--- src/rtl/snake_pkg.sv ---
// Shared encodings for the snake game: headings, PS/2 scan codes and the receive FSM states.
// The collision logic imports the same direction encoding.
package snake_pkg;

  typedef enum logic [1:0] {
    DirUp    = 2'b00,
    DirDown  = 2'b01,
    DirLeft  = 2'b10,
    DirRight = 2'b11
  } dir_e;

  typedef enum logic [1:0] {
    StIdle  = 2'b00,
    StShift = 2'b01,
    StCheck = 2'b10
  } rx_state_e;

  // Prefix bytes
  localparam logic [7:0] ScanExt   = 8'hE0;
  localparam logic [7:0] ScanBrk   = 8'hF0;
  localparam logic [7:0] ScanEnter = 8'h5A;

  // Arrow keys (valid only after ScanExt)
  localparam logic [7:0] ScanArrowUp    = 8'h75;
  localparam logic [7:0] ScanArrowDown  = 8'h72;
  localparam logic [7:0] ScanArrowLeft  = 8'h6B;
  localparam logic [7:0] ScanArrowRight = 8'h74;

  // WASD keys (valid only without ScanExt)
  localparam logic [7:0] ScanW = 8'h1D;
  localparam logic [7:0] ScanS = 8'h1B;
  localparam logic [7:0] ScanA = 8'h1C;
  localparam logic [7:0] ScanD = 8'h23;

  // Up<->down and left<->right differ only in the low bit.
  function automatic dir_e dir_reverse(input dir_e dir);
    return dir_e'({dir[1], ~dir[0]});
  endfunction

endpackage

--- src/rtl/ps2_rx.sv ---
// PS/2 frame receiver: synchronizes the raw clock/data, frames 11-bit words and
// flags parity, start, stop and inter-edge timeout errors.
module ps2_rx
  import snake_pkg::*;
#(
  parameter int unsigned TIMEOUT_CYCLES = 50000,
  parameter int unsigned SYNC_STAGES    = 2
) (
  input  logic       clk,
  input  logic       rst_n,
  input  logic       kb_clk,
  input  logic       kb_data,
  output logic [7:0] data_byte,
  output logic       byte_valid,
  output logic       err
);

  localparam int unsigned TmoWidth = (TIMEOUT_CYCLES > 2) ? $clog2(TIMEOUT_CYCLES) : 1;
  localparam logic [TmoWidth-1:0] TmoLast = TmoWidth'(TIMEOUT_CYCLES - 1);

  logic [SYNC_STAGES-1:0] clk_sync_q;
  logic [SYNC_STAGES-1:0] data_sync_q;
  logic                   clk_prev_q;
  logic                   clk_s;
  logic                   data_s;
  logic                   fall;

  rx_state_e              state_q, state_d;
  logic [3:0]             bit_cnt_q, bit_cnt_d;
  logic [9:0]             shift_q, shift_d;
  logic [TmoWidth-1:0]    tmo_q, tmo_d;
  logic                   frame_ok;

  // Sync flops reset to the PS/2 idle level so reset release never looks like an edge.
  always_ff @(posedge clk or negedge rst_n) begin
    if (!rst_n) begin
      clk_sync_q  <= '1;
      data_sync_q <= '1;
      clk_prev_q  <= 1'b1;
    end else begin
      clk_sync_q  <= {clk_sync_q[SYNC_STAGES-2:0], kb_clk};
      data_sync_q <= {data_sync_q[SYNC_STAGES-2:0], kb_data};
      clk_prev_q  <= clk_sync_q[SYNC_STAGES-1];
    end
  end

  assign clk_s  = clk_sync_q[SYNC_STAGES-1];
  assign data_s = data_sync_q[SYNC_STAGES-1];
  assign fall   = clk_prev_q & ~clk_s;

  always_ff @(posedge clk or negedge rst_n) begin
    if (!rst_n) begin
      state_q   <= StIdle;
      bit_cnt_q <= '0;
      shift_q   <= '0;
      tmo_q     <= '0;
    end else begin
      state_q   <= state_d;
      bit_cnt_q <= bit_cnt_d;
      shift_q   <= shift_d;
      tmo_q     <= tmo_d;
    end
  end

  // shift_q holds {stop, parity, d7..d0} once ten bits have arrived.
  assign frame_ok  = shift_q[9] & (^shift_q[8:0]);
  assign data_byte = shift_q[7:0];

  always_comb begin
    state_d    = state_q;
    bit_cnt_d  = bit_cnt_q;
    shift_d    = shift_q;
    tmo_d      = tmo_q;
    byte_valid = 1'b0;
    err        = 1'b0;

    unique case (state_q)
      StIdle: begin
        tmo_d = '0;
        if (fall) begin
          if (!data_s) begin
            state_d   = StShift;
            bit_cnt_d = '0;
          end else begin
            err = 1'b1;
          end
        end
      end

      StShift: begin
        if (fall) begin
          tmo_d   = '0;
          shift_d = {data_s, shift_q[9:1]};
          if (bit_cnt_q == 4'd9) begin
            state_d   = StCheck;
            bit_cnt_d = '0;
          end else begin
            bit_cnt_d = bit_cnt_q + 4'd1;
          end
        end else if (tmo_q == TmoLast) begin
          err       = 1'b1;
          tmo_d     = '0;
          bit_cnt_d = '0;
          state_d   = StIdle;
        end else begin
          tmo_d = tmo_q + 1'b1;
        end
      end

      StCheck: begin
        tmo_d      = '0;
        byte_valid = frame_ok;
        err        = ~frame_ok;
        state_d    = StIdle;
        // An edge in this cycle already starts the next frame.
        if (fall) begin
          if (!data_s) begin
            state_d   = StShift;
            bit_cnt_d = '0;
          end else begin
            err = 1'b1;
          end
        end
      end

      default: begin
        state_d = StIdle;
      end
    endcase
  end

endmodule

--- src/rtl/kb_direction_decoder.sv ---
// Turns PS/2 keyboard scan codes into a snake heading, a start pulse and a frame error pulse.
// Reversing onto the snake's own body is filtered out here.
module kb_direction_decoder
  import snake_pkg::*;
#(
  parameter int unsigned TIMEOUT_CYCLES = 50000,
  parameter int unsigned SYNC_STAGES    = 2
) (
  input  logic       VGA_clk,
  input  logic       reset_n,
  input  logic       KB_clk,
  input  logic       data,
  output logic [1:0] direction,
  output logic       dir_valid,
  output logic       start_key,
  output logic       frame_err
);

  logic [7:0] rx_byte;
  logic       rx_valid;
  logic       rx_err;

  dir_e       dir_q, dir_d;
  logic       dir_valid_q, dir_valid_d;
  logic       start_q, start_d;
  logic       frame_err_q;
  logic       ext_q, ext_d;
  logic       brk_q, brk_d;
  logic       key_hit;
  dir_e       key_dir;
  logic [8:0] key;

  ps2_rx #(
    .TIMEOUT_CYCLES (TIMEOUT_CYCLES),
    .SYNC_STAGES    (SYNC_STAGES)
  ) u_rx (
    .clk        (VGA_clk),
    .rst_n      (reset_n),
    .kb_clk     (KB_clk),
    .kb_data    (data),
    .data_byte  (rx_byte),
    .byte_valid (rx_valid),
    .err        (rx_err)
  );

  always_ff @(posedge VGA_clk or negedge reset_n) begin
    if (!reset_n) begin
      dir_q       <= DirRight;
      dir_valid_q <= 1'b0;
      start_q     <= 1'b0;
      frame_err_q <= 1'b0;
      ext_q       <= 1'b0;
      brk_q       <= 1'b0;
    end else begin
      dir_q       <= dir_d;
      dir_valid_q <= dir_valid_d;
      start_q     <= start_d;
      frame_err_q <= rx_err;
      ext_q       <= ext_d;
      brk_q       <= brk_d;
    end
  end

  assign key = {ext_q, rx_byte};

  always_comb begin
    key_hit = 1'b0;
    key_dir = dir_q;
    case (key)
      {1'b1, ScanArrowUp}:    begin key_hit = 1'b1; key_dir = DirUp;    end
      {1'b1, ScanArrowDown}:  begin key_hit = 1'b1; key_dir = DirDown;  end
      {1'b1, ScanArrowLeft}:  begin key_hit = 1'b1; key_dir = DirLeft;  end
      {1'b1, ScanArrowRight}: begin key_hit = 1'b1; key_dir = DirRight; end
      {1'b0, ScanW}:          begin key_hit = 1'b1; key_dir = DirUp;    end
      {1'b0, ScanS}:          begin key_hit = 1'b1; key_dir = DirDown;  end
      {1'b0, ScanA}:          begin key_hit = 1'b1; key_dir = DirLeft;  end
      {1'b0, ScanD}:          begin key_hit = 1'b1; key_dir = DirRight; end
      default: ;
    endcase
  end

  always_comb begin
    ext_d       = ext_q;
    brk_d       = brk_q;
    dir_d       = dir_q;
    dir_valid_d = 1'b0;
    start_d     = 1'b0;

    if (rx_valid) begin
      if (rx_byte == ScanExt) begin
        ext_d = 1'b1;
      end else if (rx_byte == ScanBrk) begin
        brk_d = 1'b1;
      end else begin
        ext_d = 1'b0;
        brk_d = 1'b0;
        if (!brk_q) begin
          if (!ext_q && rx_byte == ScanEnter) begin
            start_d = 1'b1;
          end
          if (key_hit && key_dir != dir_q && key_dir != dir_reverse(dir_q)) begin
            dir_d       = key_dir;
            dir_valid_d = 1'b1;
          end
        end
      end
    end
  end

  assign direction = dir_q;
  assign dir_valid = dir_valid_q;
  assign start_key = start_q;
  assign frame_err = frame_err_q;

endmodule

--- config.mk ---
export PLATFORM = ihp-sg13g2
export DESIGN_NAME = kb_direction_decoder
export DESIGN_NICKNAME = d
export VERILOG_FILES = /design/src/rtl/snake_pkg.sv /design/src/rtl/ps2_rx.sv /design/src/rtl/kb_direction_decoder.sv
export SDC_FILE = /design/constraint.sdc
export NUM_CORES = 1
export LEC_CHECK = 0
export ABC_AREA = 1
export BUFFER_PORTS_ARGS = -buffer_cell sg13g2_buf_2
export CAP_MARGIN = 20
export CORE_MARGIN = 24
export CORE_UTILIZATION = 60
export CTS_BUF_LIST = sg13g2_buf_16
export CTS_CLUSTER_DIAMETER = 100
export DETAILED_ROUTE_END_ITERATION = 10
export HOLD_SLACK_MARGIN = 0.12
export PLACE_DENSITY_LB_ADDON = 0.3
export SLEW_MARGIN = 20
export SYNTH_ARGS = -nofsm -noshare
export SYNTH_HDL_FRONTEND = slang
export SYNTH_SLANG_ARGS = --single-unit
--- constraint.sdc ---
create_clock -name VGA_clk -period 2.4 [get_ports VGA_clk]
set_input_delay 0.36 -clock VGA_clk [delete_from_list [all_inputs] [get_ports VGA_clk]]
set_output_delay 0.36 -clock VGA_clk [all_outputs]
set_load 0.1 [all_outputs]
==> results of run 1 <==
registers in the layout (all words and copies together) (netlist names):
register          flops
u_rx.tmo_q           16
u_rx.shift_q         10
u_rx.bit_cnt_q        4
direction             2
u_rx.clk_sync_q       2
u_rx.data_sync_q      2
u_rx.state_q          2
brk_q                 1
dir_valid             1
ext_q                 1
frame_err             1
start_key             1
u_rx.clk_prev_q       1
synthesized netlist by cell type (4+ instances only):
master,n,area [µm²]
sg13g2_nand4_1,7,76.2
sg13g2_o21ai_1,23,209
sg13g2_inv_2,5,36.3
sg13g2_a21oi_1,10,90.7
sg13g2_nand3_1,16,145
sg13g2_nor2_1,32,232
sg13g2_nand2_1,56,406
sg13g2_nor3_1,16,145
sg13g2_nand2_2,14,152
sg13g2_nor2b_1,4,36.3
sg13g2_nor2_2,5,54.4
sg13g2_inv_1,42,229
sg13g2_dfrbpq_1,44,2160
critical path, cell delays in order, from the launching register on:
cell and delay [ps]:
sg13g2_dfrbpq_1 190, sg13g2_nand2_2 60, sg13g2_inv_2 40, sg13g2_nand2_2 60, sg13g2_nor2b_2 70, sg13g2_nand3_1 150, sg13g2_nor2_2 90, sg13g2_nand2_2 80
sg13g2_nor2_2 100, sg13g2_nand3_1 120, sg13g2_nand3b_1 150, sg13g2_nand2_1 70
cell type report:
class / count / share of cell area (%)
Clock buffer: 9 / 8.55
Clock inverter: 4 / 0.456
Multi-Input combinational cell: 201 / 37.1
Sequential cell: 44 / 45.1
Inverter: 47 / 5.54
Timing Repair Buffer: 19 / 3.23
metal layers:
layer   routed length (µm)  vias to the layer above  track usage (%)  share of wire, %
Metal1                   -                     1036                -                 -
Metal3                2790                       31             8.21                47
Metal5                   0                        -                0                 0
Metal2                2930                      820             12.4                50
Metal4                 158                        0                0               2.7
worst paths after layout:
path	endpoint	startpoint	depth (start not counted)	slack, ps
max	u_rx.tmo_q[15]	u_rx.tmo_q[0]	11	1110
min	u_rx.clk_sync_q[1]	u_rx.clk_sync_q[0]	0	190
max reg2reg	u_rx.tmo_q[15]	u_rx.tmo_q[0]	11	1110
min reg2reg	u_rx.clk_sync_q[1]	u_rx.clk_sync_q[0]	0	190
max in group asynchronous	u_rx.shift_q[1]	reset_n	4	1390
min in group asynchronous	u_rx.clk_sync_q[0]	reset_n	1	440
logic make-up after synthesis:
kind of cell    Yosys count  synth area share (%)
compound gates           37                  8.31
xor+xnor                  4                  1.38
buf+inv                  50                  6.80
flops                    44                  51.1
simple gates            160                  32.4
report_power, final:
part	total [mW]	internal (mW)	switching, mW
clock network	0.771	0.549	0.222
logic	0.400	0.139	0.261
registers	1.22	1.15	0.0692
total	2.39	1.84	0.552
through the flow:
stage	util, %	power [mW]	hold slack, ps	instances	worst slack (ps)
final	72.1	2.39	195	324	1110
after global routing	72.1	2.50	202	324	935
after CTS	72.1	2.40	197	324	1110
after detailed placement	65.6	1.62	189	311	1130
after global placement	65.6	1.61	185	311	1150
after floorplan	-	1.52	184	295	1280
==> metrics.txt, run 1 <==
# TYPE chip_impl_metric gauge
chip_impl_info{name="run_status",value="finished, final reports clean"} 1
chip_impl_info{name="commonest_non_fill_non_tap_cell_in_the_layout",value="sg13g2_nand2_1"} 1
chip_impl_metric{name="multiInputGateArea",unit="µm²"} 1770
chip_impl_metric{name="die_width",unit="µm"} 132
chip_impl_metric{name="drv_fanout",unit=""} 0
chip_impl_metric{name="gp_congestion",unit=""} 0.469
chip_impl_metric{name="max-slew-margin-rel",unit="%"} 90.7
chip_impl_metric{name="layout_min_cycle_time",unit="ps"} 1290
chip_impl_metric{name="floorplan.tapcells",unit=""} 0
chip_impl_metric{name="post-route-cell-area",unit="µm²"} 4780
chip_impl_metric{name="die_area",unit="µm²"} 17400
chip_impl_info{name="cts-root-buf",value="sg13g2_buf_16"} 1
chip_impl_metric{name="syn_area",unit="µm²"} 4210
chip_impl_metric{name="wl",unit="mm"} 5.88
chip_impl_metric{name="ant_nets",unit=""} 0
chip_impl_metric{name="io_buffer_count",unit=""} 8
chip_impl_metric{name="wire_length_per_cell",unit="µm"} 18.1
chip_impl_metric{name="cts_hold_repair.buffers",unit=""} 0
chip_impl_metric{name="final_hold_viols",unit=""} 0
chip_impl_metric{name="drt_iter0_markers",unit=""} 81
chip_impl_metric{name="max_freq",unit="MHz"} 774
chip_impl_metric{name="leak_pwr",unit="nW"} 150
chip_impl_metric{name="vias_per_inst",unit=""} 5.82
chip_impl_metric{name="post_cts_resized",unit=""} 0
chip_impl_metric{name="post_route_cells_drive_above_1_share",unit="%"} 14.5
chip_impl_info{name="setup.worst_path.start_class",value="flop"} 1
chip_impl_metric{name="cts_htree_levels",unit=""} 3
chip_impl_metric{name="coreArea",unit="µm²"} 6630
chip_impl_metric{name="n_antenna_cell",unit=""} 0
chip_impl_metric{name="syn2layout_area_growth",unit="%"} 13.3
chip_impl_metric{name="arrival",unit="ps"} 1330
chip_impl_metric{name="boundaryPins",unit=""} 9
chip_impl_metric{name="die_y",unit="µm"} 132
chip_impl_metric{name="cts_max_path_buffers",unit=""} 2
chip_impl_metric{name="cts_inserted_buffers",unit=""} 9
chip_impl_metric{name="number_of_standard_cell_rows_in_the_floorplan",unit=""} 21
chip_impl_info{name="crit_end_element",value="flop"} 1
chip_impl_metric{name="post_dp_cell_area",unit="µm²"} 4350
chip_impl_metric{name="postSynthRegisterBits",unit=""} 44
chip_impl_metric{name="setup_viol",unit=""} 0
chip_impl_info{name="tritoncts",value="done"} 1
chip_impl_metric{name="grt_max_degree",unit=""} 9
chip_impl_metric{name="worst-path-max-fanout",unit=""} 4
chip_impl_metric{name="syn-instance-count",unit=""} 295
chip_impl_metric{name="fin_nets",unit=""} 326
chip_impl_info{name="crit_type",value="flop to flop"} 1
chip_impl_metric{name="overall_global_routing_resource_usage",unit="%"} 5.03
chip_impl_metric{name="detail_route.drc_violations",unit=""} 0
chip_impl_metric{name="synth.lib_cells_used.distinct",unit=""} 24
chip_impl_metric{name="floorplan.initialDensity",unit="%"} 63.6
chip_impl_metric{name="min_period_over_period",unit="%"} 53.8
chip_impl_metric{name="totalNegativeSetupSlack",unit="ps"} 0
chip_impl_metric{name="first_pass_detailed_route_iteration_total",unit=""} 4
chip_impl_metric{name="antenna_violations_before_repair",unit=""} 0
chip_impl_metric{name="powerDensity",unit="nW/µm²"} 500
chip_impl_metric{name="synth.yosys.seq_area_share",unit="%"} 51.1
chip_impl_metric{name="peakVddDrop",unit="mV"} 8.76
chip_impl_info{name="rsz0062_at_grt",value="no"} 1
chip_impl_metric{name="grt-ovfl-total",unit=""} 0
chip_impl_info{name="ys_dominant_reg_cell",value="sg13g2_dfrbpq_1"} 1
chip_impl_metric{name="fillerInstances",unit=""} 277
chip_impl_metric{name="cts.repair_timing.setup_buffer_count",unit=""} 0
chip_impl_metric{name="post-dp-hpwl",unit="mm"} 4.46
chip_impl_metric{name="synth_warnings",unit=""} 1
chip_impl_metric{name="vias_after_detailed_routing",unit=""} 1887
chip_impl_metric{name="clkSinkCount",unit=""} 44
chip_impl_metric{name="syn-num-nets",unit=""} 299
chip_impl_info{name="most-common-layout-cells",value="sg13g2_nand2_1 (56), sg13g2_inv_1 (46), sg13g2_dfrbpq_1 (44), sg13g2_nor2_1 (32), sg13g2_o21ai_1 (23)"} 1
chip_impl_metric{name="worst_slew_pin_slew",unit="ps"} 233
chip_impl_metric{name="average_footprint_of_a_synthesized_cell",unit="µm²"} 14.3
chip_impl_metric{name="final-seq-area",unit="µm²"} 2160
chip_impl_metric{name="fin_worst_skew",unit="ps"} 1.36
chip_impl_info{name="min-delay-path-class",value="flop to flop"} 1
chip_impl_metric{name="required_time_at_the_worst_slack_endpoint",unit="ps"} 2440
chip_impl_metric{name="first_global_vias",unit=""} 1867
chip_impl_metric{name="slew_viol_final",unit=""} 0
chip_impl_metric{name="grt_pass1_wl",unit="mm"} 10.2
chip_impl_metric{name="drv_cap",unit=""} 0
chip_impl_metric{name="cts.reportedPaths.clkPinSlew",unit="ps"} 20
chip_impl_metric{name="worstSkewPairLatency",unit="ps"} 160
(Power assumes the default switching activity.)
==> inputs of run 2 (changes only) <==
ABC_AREA = 0   (was 1)
clock period = 1.2 ns   (was 2.4 ns; I/O delays follow)
==> run 2 against run 1 <==
Effect of this change: the run now ends with negative setup slack unresolved; clock skew increased by 2.7 ps; global-route usage up 2.0 points; routed wire length rose by 51%; final cell count grew 5.9%.
==> metrics.txt, run 2 <==
# TYPE chip_impl_metric gauge
chip_impl_info{name="run_status",value="finished with violations"} 1
chip_impl_info{name="failing_checks",value="negative setup slack"} 1
chip_impl_metric{name="clkSinkCount",unit=""} 44
chip_impl_info{name="cpMaxStageDelayCell",value="sg13g2_mux2_2"} 1
chip_impl_metric{name="setup_viol",unit=""} 10
chip_impl_metric{name="die_area",unit="µm²"} 17500
chip_impl_info{name="timing.rr.end",value="brk_q"} 1
chip_impl_metric{name="reg2reg_depth",unit=""} 6
chip_impl_metric{name="post-route-cell-area",unit="µm²"} 5310
chip_impl_metric{name="required_time_at_the_worst_slack_endpoint",unit="ps"} 1240
chip_impl_metric{name="holdPathStages",unit=""} 0
chip_impl_metric{name="cts_htree_levels",unit=""} 3
chip_impl_metric{name="final.setup.worst_slack",unit="ps"} -61.5
chip_impl_metric{name="wirelength_metal2",unit="mm"} 4.54
chip_impl_metric{name="first_global_vias",unit=""} 2196
chip_impl_metric{name="post_route_cells_drive_above_1_share",unit="%"} 17.2
chip_impl_metric{name="min_period_over_period",unit="%"} 105
chip_impl_info{name="path_common_cell",value="sg13g2_xnor2_1"} 1
chip_impl_metric{name="layout_min_cycle_time",unit="ps"} 1260
chip_impl_info{name="largestRegisters",value="u_rx.tmo_q: 16 flops, u_rx.shift_q: 10 flops, u_rx.bit_cnt_q: 4 flops"} 1
chip_impl_metric{name="worstSkewPairLatency",unit="ps"} 160
chip_impl_metric{name="fin_worst_skew",unit="ps"} 4.02
chip_impl_metric{name="syn2layout_area_growth",unit="%"} 24.8
chip_impl_metric{name="metal3WireLength",unit="mm"} 3.47
chip_impl_metric{name="wire_length_per_cell",unit="µm"} 25.8
chip_impl_info{name="yosys-top-cells-area",value="sg13g2_dfrbpq_1 (51%), sg13g2_o21ai_1 (7.9%), sg13g2_mux2_1 (4.7%), sg13g2_nand2_1 (4.1%), sg13g2_nand3_1 (3.2%)"} 1
chip_impl_metric{name="die_y",unit="µm"} 132
chip_impl_metric{name="report.power.total",unit="mW"} 5.23
chip_impl_info{name="worst_r2r_startpoint",value="u_rx.shift_q[8]"} 1
chip_impl_metric{name="overall_global_routing_resource_usage",unit="%"} 7.04
chip_impl_metric{name="worst-path-max-fanout",unit=""} 4
chip_impl_metric{name="slowest_stage_delay_cp",unit="ps"} 250
chip_impl_metric{name="synth.yosys.seq_area_share",unit="%"} 50.6
chip_impl_info{name="most-common-layout-cells",value="sg13g2_buf_1 (48), sg13g2_o21ai_1 (37), sg13g2_dfrbpq_1 (33), sg13g2_buf_2 (25), sg13g2_nand2_1 (24)"} 1
chip_impl_metric{name="worst_slew_pin_slew",unit="ps"} 226
chip_impl_metric{name="metal4_length",unit="µm"} 844
chip_impl_metric{name="synth.lib_cells_used.distinct",unit=""} 28
chip_impl_metric{name="vias_after_detailed_routing",unit=""} 2325
chip_impl_info{name="tritoncts",value="done"} 1
chip_impl_metric{name="grt_pass1_wl",unit="mm"} 14.0
chip_impl_metric{name="postSynthRegisterBits",unit=""} 44
chip_impl_metric{name="syn-instance-count",unit=""} 261
chip_impl_metric{name="cts.reportedPaths.clkPinSlew",unit="ps"} 20
chip_impl_metric{name="vias_per_inst",unit=""} 6.78
chip_impl_metric{name="average_footprint_of_a_synthesized_cell",unit="µm²"} 16.3
chip_impl_metric{name="floorplan.initialDensity",unit="%"} 63.8
chip_impl_metric{name="floorplan.tapcells",unit=""} 0
chip_impl_info{name="setup.worst_path.start_class",value="flop"} 1
chip_impl_metric{name="arrival",unit="ps"} 1300
chip_impl_metric{name="preCtsSetupSlack",unit="ps"} -46.8
chip_impl_info{name="crit_end_element",value="flop"} 1
chip_impl_info{name="min-delay-path-class",value="flop to flop"} 1
chip_impl_metric{name="reg2reg_slack",unit="ps"} -60
chip_impl_metric{name="slew_viol_final",unit=""} 0
chip_impl_metric{name="totalNegativeSetupSlack",unit="ps"} -341
chip_impl_metric{name="cts_max_path_buffers",unit=""} 2
chip_impl_metric{name="peakVddDrop",unit="mV"} 6.67
chip_impl_metric{name="wl",unit="mm"} 8.86
chip_impl_metric{name="largest_register_ff_count",unit=""} 16
chip_impl_metric{name="syn_area",unit="µm²"} 4260
chip_impl_metric{name="boundaryPins",unit=""} 9
chip_impl_metric{name="io_buffer_count",unit=""} 8
chip_impl_info{name="cts-root-buf",value="sg13g2_buf_16"} 1
chip_impl_metric{name="syn-num-nets",unit=""} 265
chip_impl_metric{name="drv_cap",unit=""} 0
chip_impl_info{name="yosys.area.top_type",value="sg13g2_dfrbpq_1"} 1
chip_impl_metric{name="max-slew-margin-rel",unit="%"} 91.0
chip_impl_metric{name="drv_fanout",unit=""} 0
chip_impl_metric{name="ant_nets",unit=""} 0
chip_impl_metric{name="drt_iter0_markers",unit=""} 199
chip_impl_metric{name="leak_pwr",unit="nW"} 127
chip_impl_info{name="rsz0062_at_grt",value="yes"} 1
chip_impl_metric{name="synth_warnings",unit=""} 1
chip_impl_metric{name="coreArea",unit="µm²"} 6670
chip_impl_info{name="commonest_non_fill_non_tap_cell_in_the_layout",value="sg13g2_buf_1"} 1
chip_impl_metric{name="cts_inserted_buffers",unit=""} 9
chip_impl_metric{name="number_of_standard_cell_rows_in_the_floorplan",unit=""} 21
chip_impl_metric{name="detail_route.drc_violations",unit=""} 0
chip_impl_metric{name="gp_congestion",unit=""} 0.496
chip_impl_info{name="register_with_the_most_flip_flops",value="u_rx.tmo_q"} 1
chip_impl_metric{name="powerDensity",unit="nW/µm²"} 984
chip_impl_info{name="min_to",value="u_rx.data_sync_q[1]"} 1
chip_impl_info{name="ys_top_cells_by_count",value="sg13g2_dfrbpq_1 (44), sg13g2_o21ai_1 (37), sg13g2_nand2_1 (24)"} 1
chip_impl_metric{name="n_antenna_cell",unit=""} 0
chip_impl_metric{name="die_width",unit="µm"} 132
chip_impl_metric{name="post-dp-hpwl",unit="mm"} 5.47
chip_impl_metric{name="final_core_utilization",unit="%"} 79.6
chip_impl_info{name="hold_path.startpoint",value="u_rx.data_sync_q[0]"} 1
chip_impl_metric{name="synthDominantCellAreaShare",unit="%"} 50.6
chip_impl_metric{name="fin_nets",unit=""} 342
chip_impl_info{name="critical_path.cell_chain",value="xor2_1, xnor2_1, xnor2_1, mux2_2, o21ai_1, nor2b_1"} 1
chip_impl_info{name="ys_dominant_reg_cell",value="sg13g2_dfrbpq_1"} 1
chip_impl_metric{name="final_hold_viols",unit=""} 0
chip_impl_info{name="crit_type",value="flop to flop"} 1
chip_impl_metric{name="max_freq",unit="MHz"} 793
chip_impl_metric{name="grt_max_degree",unit=""} 9
chip_impl_info{name="synth_most_common_cell",value="sg13g2_dfrbpq_1"} 1
chip_impl_metric{name="grt-ovfl-total",unit=""} 0
chip_impl_metric{name="antenna_violations_before_repair",unit=""} 0
chip_impl_metric{name="first_pass_detailed_route_iteration_total",unit=""} 4
chip_impl_metric{name="post_dp_cell_area",unit="µm²"} 4640
==> run 2: cell types whose count changed in the layout (fill, tap and decap cells not counted), sizes merged, moves of 8 or more <==
cell	delta
nor3	-8
nor2	-21
mux2	+11
buf	+54
nand2	-46
a21o	+9
and2	+9
o21ai	+14
inv	-28
==> run 2: stage by stage <==
stage | cells | hold WS [ps]
finish | 343 | 192
global route | 343 | 197
CTS | 338 | 121
detailed placement | 311 | 192
global placement | 311 | 189
floorplan | 261 | 184
==> run 2: logic make-up after synthesis <==
logic type	synth area share (%)
AOI/OAI and AO/OA	13.4
muxes	4.69
xor gates and xnor gates	3.41
DFF	50.6
and+or+nand+nor	23.9
buffers and inverters	4.01
==> run 2: final cells by class <==
cell class                      instances  area [µm²]
Inverter                               16        87.1
Timing Repair Buffer                   75         608
Sequential cell                        44        2180
Multi-Input combinational cell        192        1990
Clock buffer                            9         408
Fill cell                             247        1360
Clock inverter                          7        38.1
==> run 2: per-layer routing <==
layer	global-route usage, %	vias to the layer above	share of wire, %
Metal5	0	-	0
Metal3	9.76	155	39
Metal4	0.420	0	9.5
Metal1	-	1117	-
Metal2	19.1	1053	51
==> run 2: what timing repair did <==
item / in CTS / in global routing
endpoints found under the setup margin: 11 / 22
resized for setup: 6 / 20
setup buffers: 10 / 5
endpoints found under the hold margin: 1 / 1
hold buffers: 1 / 1
pin swaps: 16 / 16
==> run 2: power breakdown <==
part	total, mW	switching [mW]	internal [mW]
clock	1.59	0.480	1.11
combinational	1.23	0.668	0.557
sequential	2.42	0.136	2.28
==> run 2: worst max path at each step <==
stage,start,endpoint,slack (ps),cells past startpoint
after floorplan,u_rx.tmo_q[3],u_rx.tmo_q[13],-120,7
after global placement,u_rx.tmo_q[13],u_rx.bit_cnt_q[1],-1,7
after detailed placement,u_rx.tmo_q[13],u_rx.bit_cnt_q[1],-50,7
after CTS,u_rx.tmo_q[2],u_rx.tmo_q[15],-40,7
after global routing,u_rx.shift_q[6],direction[0],-150,7
final,u_rx.shift_q[8],brk_q,-60,6
==> run 2: critical path, delay by kind of cell, from the launching register on <==
family,cells,cell delay (ps)
xor+xnor,3,460
mux,1,250
simple gates,1,130
flops,1,190
compound gates,1,110
==> inputs of run 3 (changes only) <==
CORE_UTILIZATION = 55   (was 60)
GPL_ROUTABILITY_DRIVEN = 1   (was not set)
SLEW_MARGIN = not set   (was 20)
==> run 3 against run 2 <==
Effect of this change: the run still ends with negative setup slack unresolved; sequential cell count stayed put; clock-buffer cell count stayed put; total power is 2.9% lower; die area is 5.7% higher; fmax is 2.3% higher; register-to-register slack better by 30 ps; final cell count is 2.0% lower; core utilization is 6.9 points lower; clock power hardly changed; routed wire length is 18% lower; highest routed layer unchanged.
==> metrics.txt, run 3 (synthesized netlist as in run 2, its figures left out) <==
# TYPE chip_impl_metric gauge
chip_impl_info{name="commonest_non_fill_non_tap_cell_in_the_layout",value="sg13g2_buf_1"} 1
chip_impl_metric{name="ant_nets",unit=""} 0
chip_impl_info{name="crit_end_element",value="flop"} 1
chip_impl_metric{name="final_core_utilization",unit="%"} 72.7
chip_impl_metric{name="worst-path-max-fanout",unit=""} 3
chip_impl_metric{name="overall_global_routing_resource_usage",unit="%"} 5.61
chip_impl_metric{name="first_global_vias",unit=""} 2104
chip_impl_info{name="path_common_cell",value="sg13g2_and2_1"} 1
chip_impl_metric{name="layout_min_cycle_time",unit="ps"} 1230
chip_impl_metric{name="n_antenna_cell",unit=""} 0
chip_impl_metric{name="fin_hold_ws",unit="ps"} 195
chip_impl_metric{name="arrival",unit="ps"} 1280
chip_impl_metric{name="worst-path-buf-inv",unit=""} 2
chip_impl_metric{name="post-route-cell-area",unit="µm²"} 5310
chip_impl_metric{name="clkSinkCount",unit=""} 44
chip_impl_info{name="min-delay-path-class",value="flop to flop"} 1
chip_impl_metric{name="wl",unit="mm"} 7.24
chip_impl_metric{name="fillerInstances",unit=""} 328
chip_impl_metric{name="reg2reg_slack",unit="ps"} -30
chip_impl_metric{name="first_pass_detailed_route_iteration_total",unit=""} 4
chip_impl_metric{name="cts_htree_levels",unit=""} 3
chip_impl_metric{name="grt_max_degree",unit=""} 9
chip_impl_info{name="most-common-layout-cells",value="sg13g2_buf_1 (47), sg13g2_o21ai_1 (37), sg13g2_dfrbpq_1 (34), sg13g2_inv_1 (20), sg13g2_nand2_1 (20)"} 1
chip_impl_info{name="tritoncts",value="done"} 1
chip_impl_metric{name="powerDensity",unit="nW/µm²"} 956
chip_impl_metric{name="post_dp_cell_area",unit="µm²"} 4650
chip_impl_metric{name="post-dp-hpwl",unit="mm"} 4.95
chip_impl_info{name="cp_top_family",value="simple AND/OR/NAND/NOR gates"} 1
chip_impl_info{name="cts-root-buf",value="sg13g2_buf_16"} 1
chip_impl_metric{name="detail_route.drc_violations",unit=""} 0
chip_impl_metric{name="final.setup.worst_slack",unit="ps"} -33.2
chip_impl_metric{name="max_freq",unit="MHz"} 811
chip_impl_metric{name="fin_cells",unit=""} 336
chip_impl_metric{name="drt_iter0_markers",unit=""} 173
chip_impl_info{name="cpMaxStageDelayCell",value="sg13g2_dfrbpq_1"} 1
chip_impl_metric{name="worstSkewPairLatency",unit="ps"} 160
chip_impl_metric{name="cts.reportedPaths.clkPinSlew",unit="ps"} 20
chip_impl_info{name="setup.worst_path.start_class",value="flop"} 1
chip_impl_metric{name="coreArea",unit="µm²"} 7300
chip_impl_metric{name="placed_cells_incl_taps",unit=""} 308
chip_impl_metric{name="grt-ovfl-total",unit=""} 0
chip_impl_metric{name="setup_viol",unit=""} 4
chip_impl_metric{name="required_time_at_the_worst_slack_endpoint",unit="ps"} 1240
chip_impl_metric{name="boundaryPins",unit=""} 9
chip_impl_metric{name="die_width",unit="µm"} 136
chip_impl_metric{name="vias_per_inst",unit=""} 6.19
chip_impl_metric{name="drv_cap",unit=""} 0
chip_impl_info{name="failing_checks",value="negative setup slack"} 1
chip_impl_metric{name="cts_max_path_buffers",unit=""} 2
chip_impl_metric{name="floorplan.initialDensity",unit="%"} 58.3
chip_impl_metric{name="clock_power_share",unit="%"} 30.7
chip_impl_metric{name="vias_after_detailed_routing",unit=""} 2081
chip_impl_metric{name="fin_nets",unit=""} 338
chip_impl_info{name="crit_type",value="flop to flop"} 1
chip_impl_metric{name="drv_fanout",unit=""} 0
chip_impl_metric{name="sequentialPowerShare",unit="%"} 47.4
chip_impl_metric{name="die_y",unit="µm"} 136
chip_impl_metric{name="leak_pwr",unit="nW"} 160
chip_impl_metric{name="die_area",unit="µm²"} 18500
chip_impl_metric{name="netSwitchingPower",unit="mW"} 1.15
chip_impl_metric{name="internal-power",unit="mW"} 3.92
chip_impl_metric{name="preCtsSetupSlack",unit="ps"} -22.1
chip_impl_info{name="largestRegisters",value="u_rx.tmo_q: 16 flops, u_rx.shift_q: 10 flops, u_rx.bit_cnt_q: 4 flops"} 1
chip_impl_metric{name="peakVddDrop",unit="mV"} 6.60
chip_impl_metric{name="wire_length_per_cell",unit="µm"} 21.5
chip_impl_info{name="rsz0062_at_grt",value="yes"} 1
chip_impl_metric{name="gp_congestion",unit=""} 0.455
chip_impl_info{name="register_with_the_most_flip_flops",value="u_rx.tmo_q"} 1
chip_impl_metric{name="slowest_stage_delay_cp",unit="ps"} 180
chip_impl_metric{name="floorplan.tapcells",unit=""} 0
chip_impl_metric{name="min_period_over_period",unit="%"} 103
chip_impl_info{name="run_status",value="finished with violations"} 1
chip_impl_metric{name="number_of_standard_cell_rows_in_the_floorplan",unit=""} 22
chip_impl_metric{name="cts_inserted_buffers",unit=""} 9
chip_impl_metric{name="netSwitchingFraction",unit="%"} 22.7
chip_impl_metric{name="antenna_violations_before_repair",unit=""} 0
chip_impl_info{name="critical_path.cell_chain",value="buf_2, and2_1, nand4_1, buf_4, nor3_2, and2_1, mux2_1, a21o_1"} 1
chip_impl_metric{name="final_hold_viols",unit=""} 0
chip_impl_metric{name="grt_pass1_wl",unit="mm"} 11.8
chip_impl_metric{name="slew_viol_final",unit=""} 0
chip_impl_metric{name="post_route_cells_drive_above_1_share",unit="%"} 17.3
chip_impl_metric{name="max-slew-margin-rel",unit="%"} 91.3
chip_impl_metric{name="comb_pwr_share",unit="%"} 21.9
chip_impl_metric{name="syn2layout_area_growth",unit="%"} 24.8
chip_impl_metric{name="io_buffer_count",unit=""} 8
chip_impl_metric{name="largest_register_ff_count",unit=""} 16
chip_impl_metric{name="fin_worst_skew",unit="ps"} 3.21
chip_impl_metric{name="worst_slew_pin_slew",unit="ps"} 217
[run 3: changes by cell type in the layout (fill, tap and decap cells not counted), moves of 3 or more]
cell            delta
sg13g2_buf_2       -7
sg13g2_buf_4       +3
sg13g2_nor2b_2     -3
sg13g2_nand2_1     -4
sg13g2_inv_1       -3
sg13g2_nor2b_1     +3
sg13g2_nand2_2     +4
[run 3: power by group through the flow]
stage	Clock, mW	Combinational, mW	Sequential [mW]
final	1.56	1.11	2.41
after floorplan	0	0.676	2.40
after detailed placement	0	0.938	2.41
after CTS	1.57	1.00	2.39
after global routing	1.63	1.21	2.43
after global placement	0	0.911	2.40
[run 3: metal layers]
metal	up-vias	global-route usage (%)	wire, µm
Metal5	-	0	0
Metal4	0	0.253	352
Metal3	64	8.73	3080
Metal2	926	14.1	3800
Metal1	1091	-	-
[run 3: final timing paths]
kind	start	to	cells after the start
setup / recovery	u_rx.tmo_q[5]	u_rx.tmo_q[15]	8
hold / removal	u_rx.clk_sync_q[0]	u_rx.clk_sync_q[1]	0
setup reg to reg	u_rx.tmo_q[5]	u_rx.tmo_q[15]	8
hold reg to reg	u_rx.clk_sync_q[0]	u_rx.clk_sync_q[1]	0
max in group asynchronous	reset_n	u_rx.clk_sync_q[0]	3
min in group asynchronous	reset_n	u_rx.tmo_q[6]	1
[run 3: layout make-up]
cell class              instances  area (µm²)  share of cell area, %
repair buffers                 71         604                   11.4
multi-input cells             192        2020                   38.0
flip-flops and latches         44        2170                   40.9
clock buffers                   9         408                   7.68
inverters                      16        87.1                   1.64
clock inverters                 4        21.8                  0.410
[run 3: worst register-to-register path: stages (launching register included)]
cell and delay, ps:
sg13g2_dfrbpq_1 180, sg13g2_buf_2 80, sg13g2_and2_1 110, sg13g2_nand4_1 150, sg13g2_buf_4 120, sg13g2_nor3_2 100, sg13g2_and2_1 120, sg13g2_mux2_1 150
sg13g2_a21o_1 100
[run 3: through the flow]
stage | power (mW) | setup TNS (ps)
2_1_floorplan | 3.08 | -326
6_report | 5.08 | -73.0
4_1_cts | 4.97 | -19.2
3_5_place_dp | 3.35 | -59.1
5_1_grt | 5.28 | -632
3_3_place_gp | 3.31 | -4.00
[run 3: timing repair]
item | CTS | global route
setup buffers | 4 | 10
hold endpoints to repair | 2 | 0
resized for setup | 2 | 24
hold buffers | 2 | 0
setup endpoints to repair | 9 | 23
pin swaps | 6 | 16
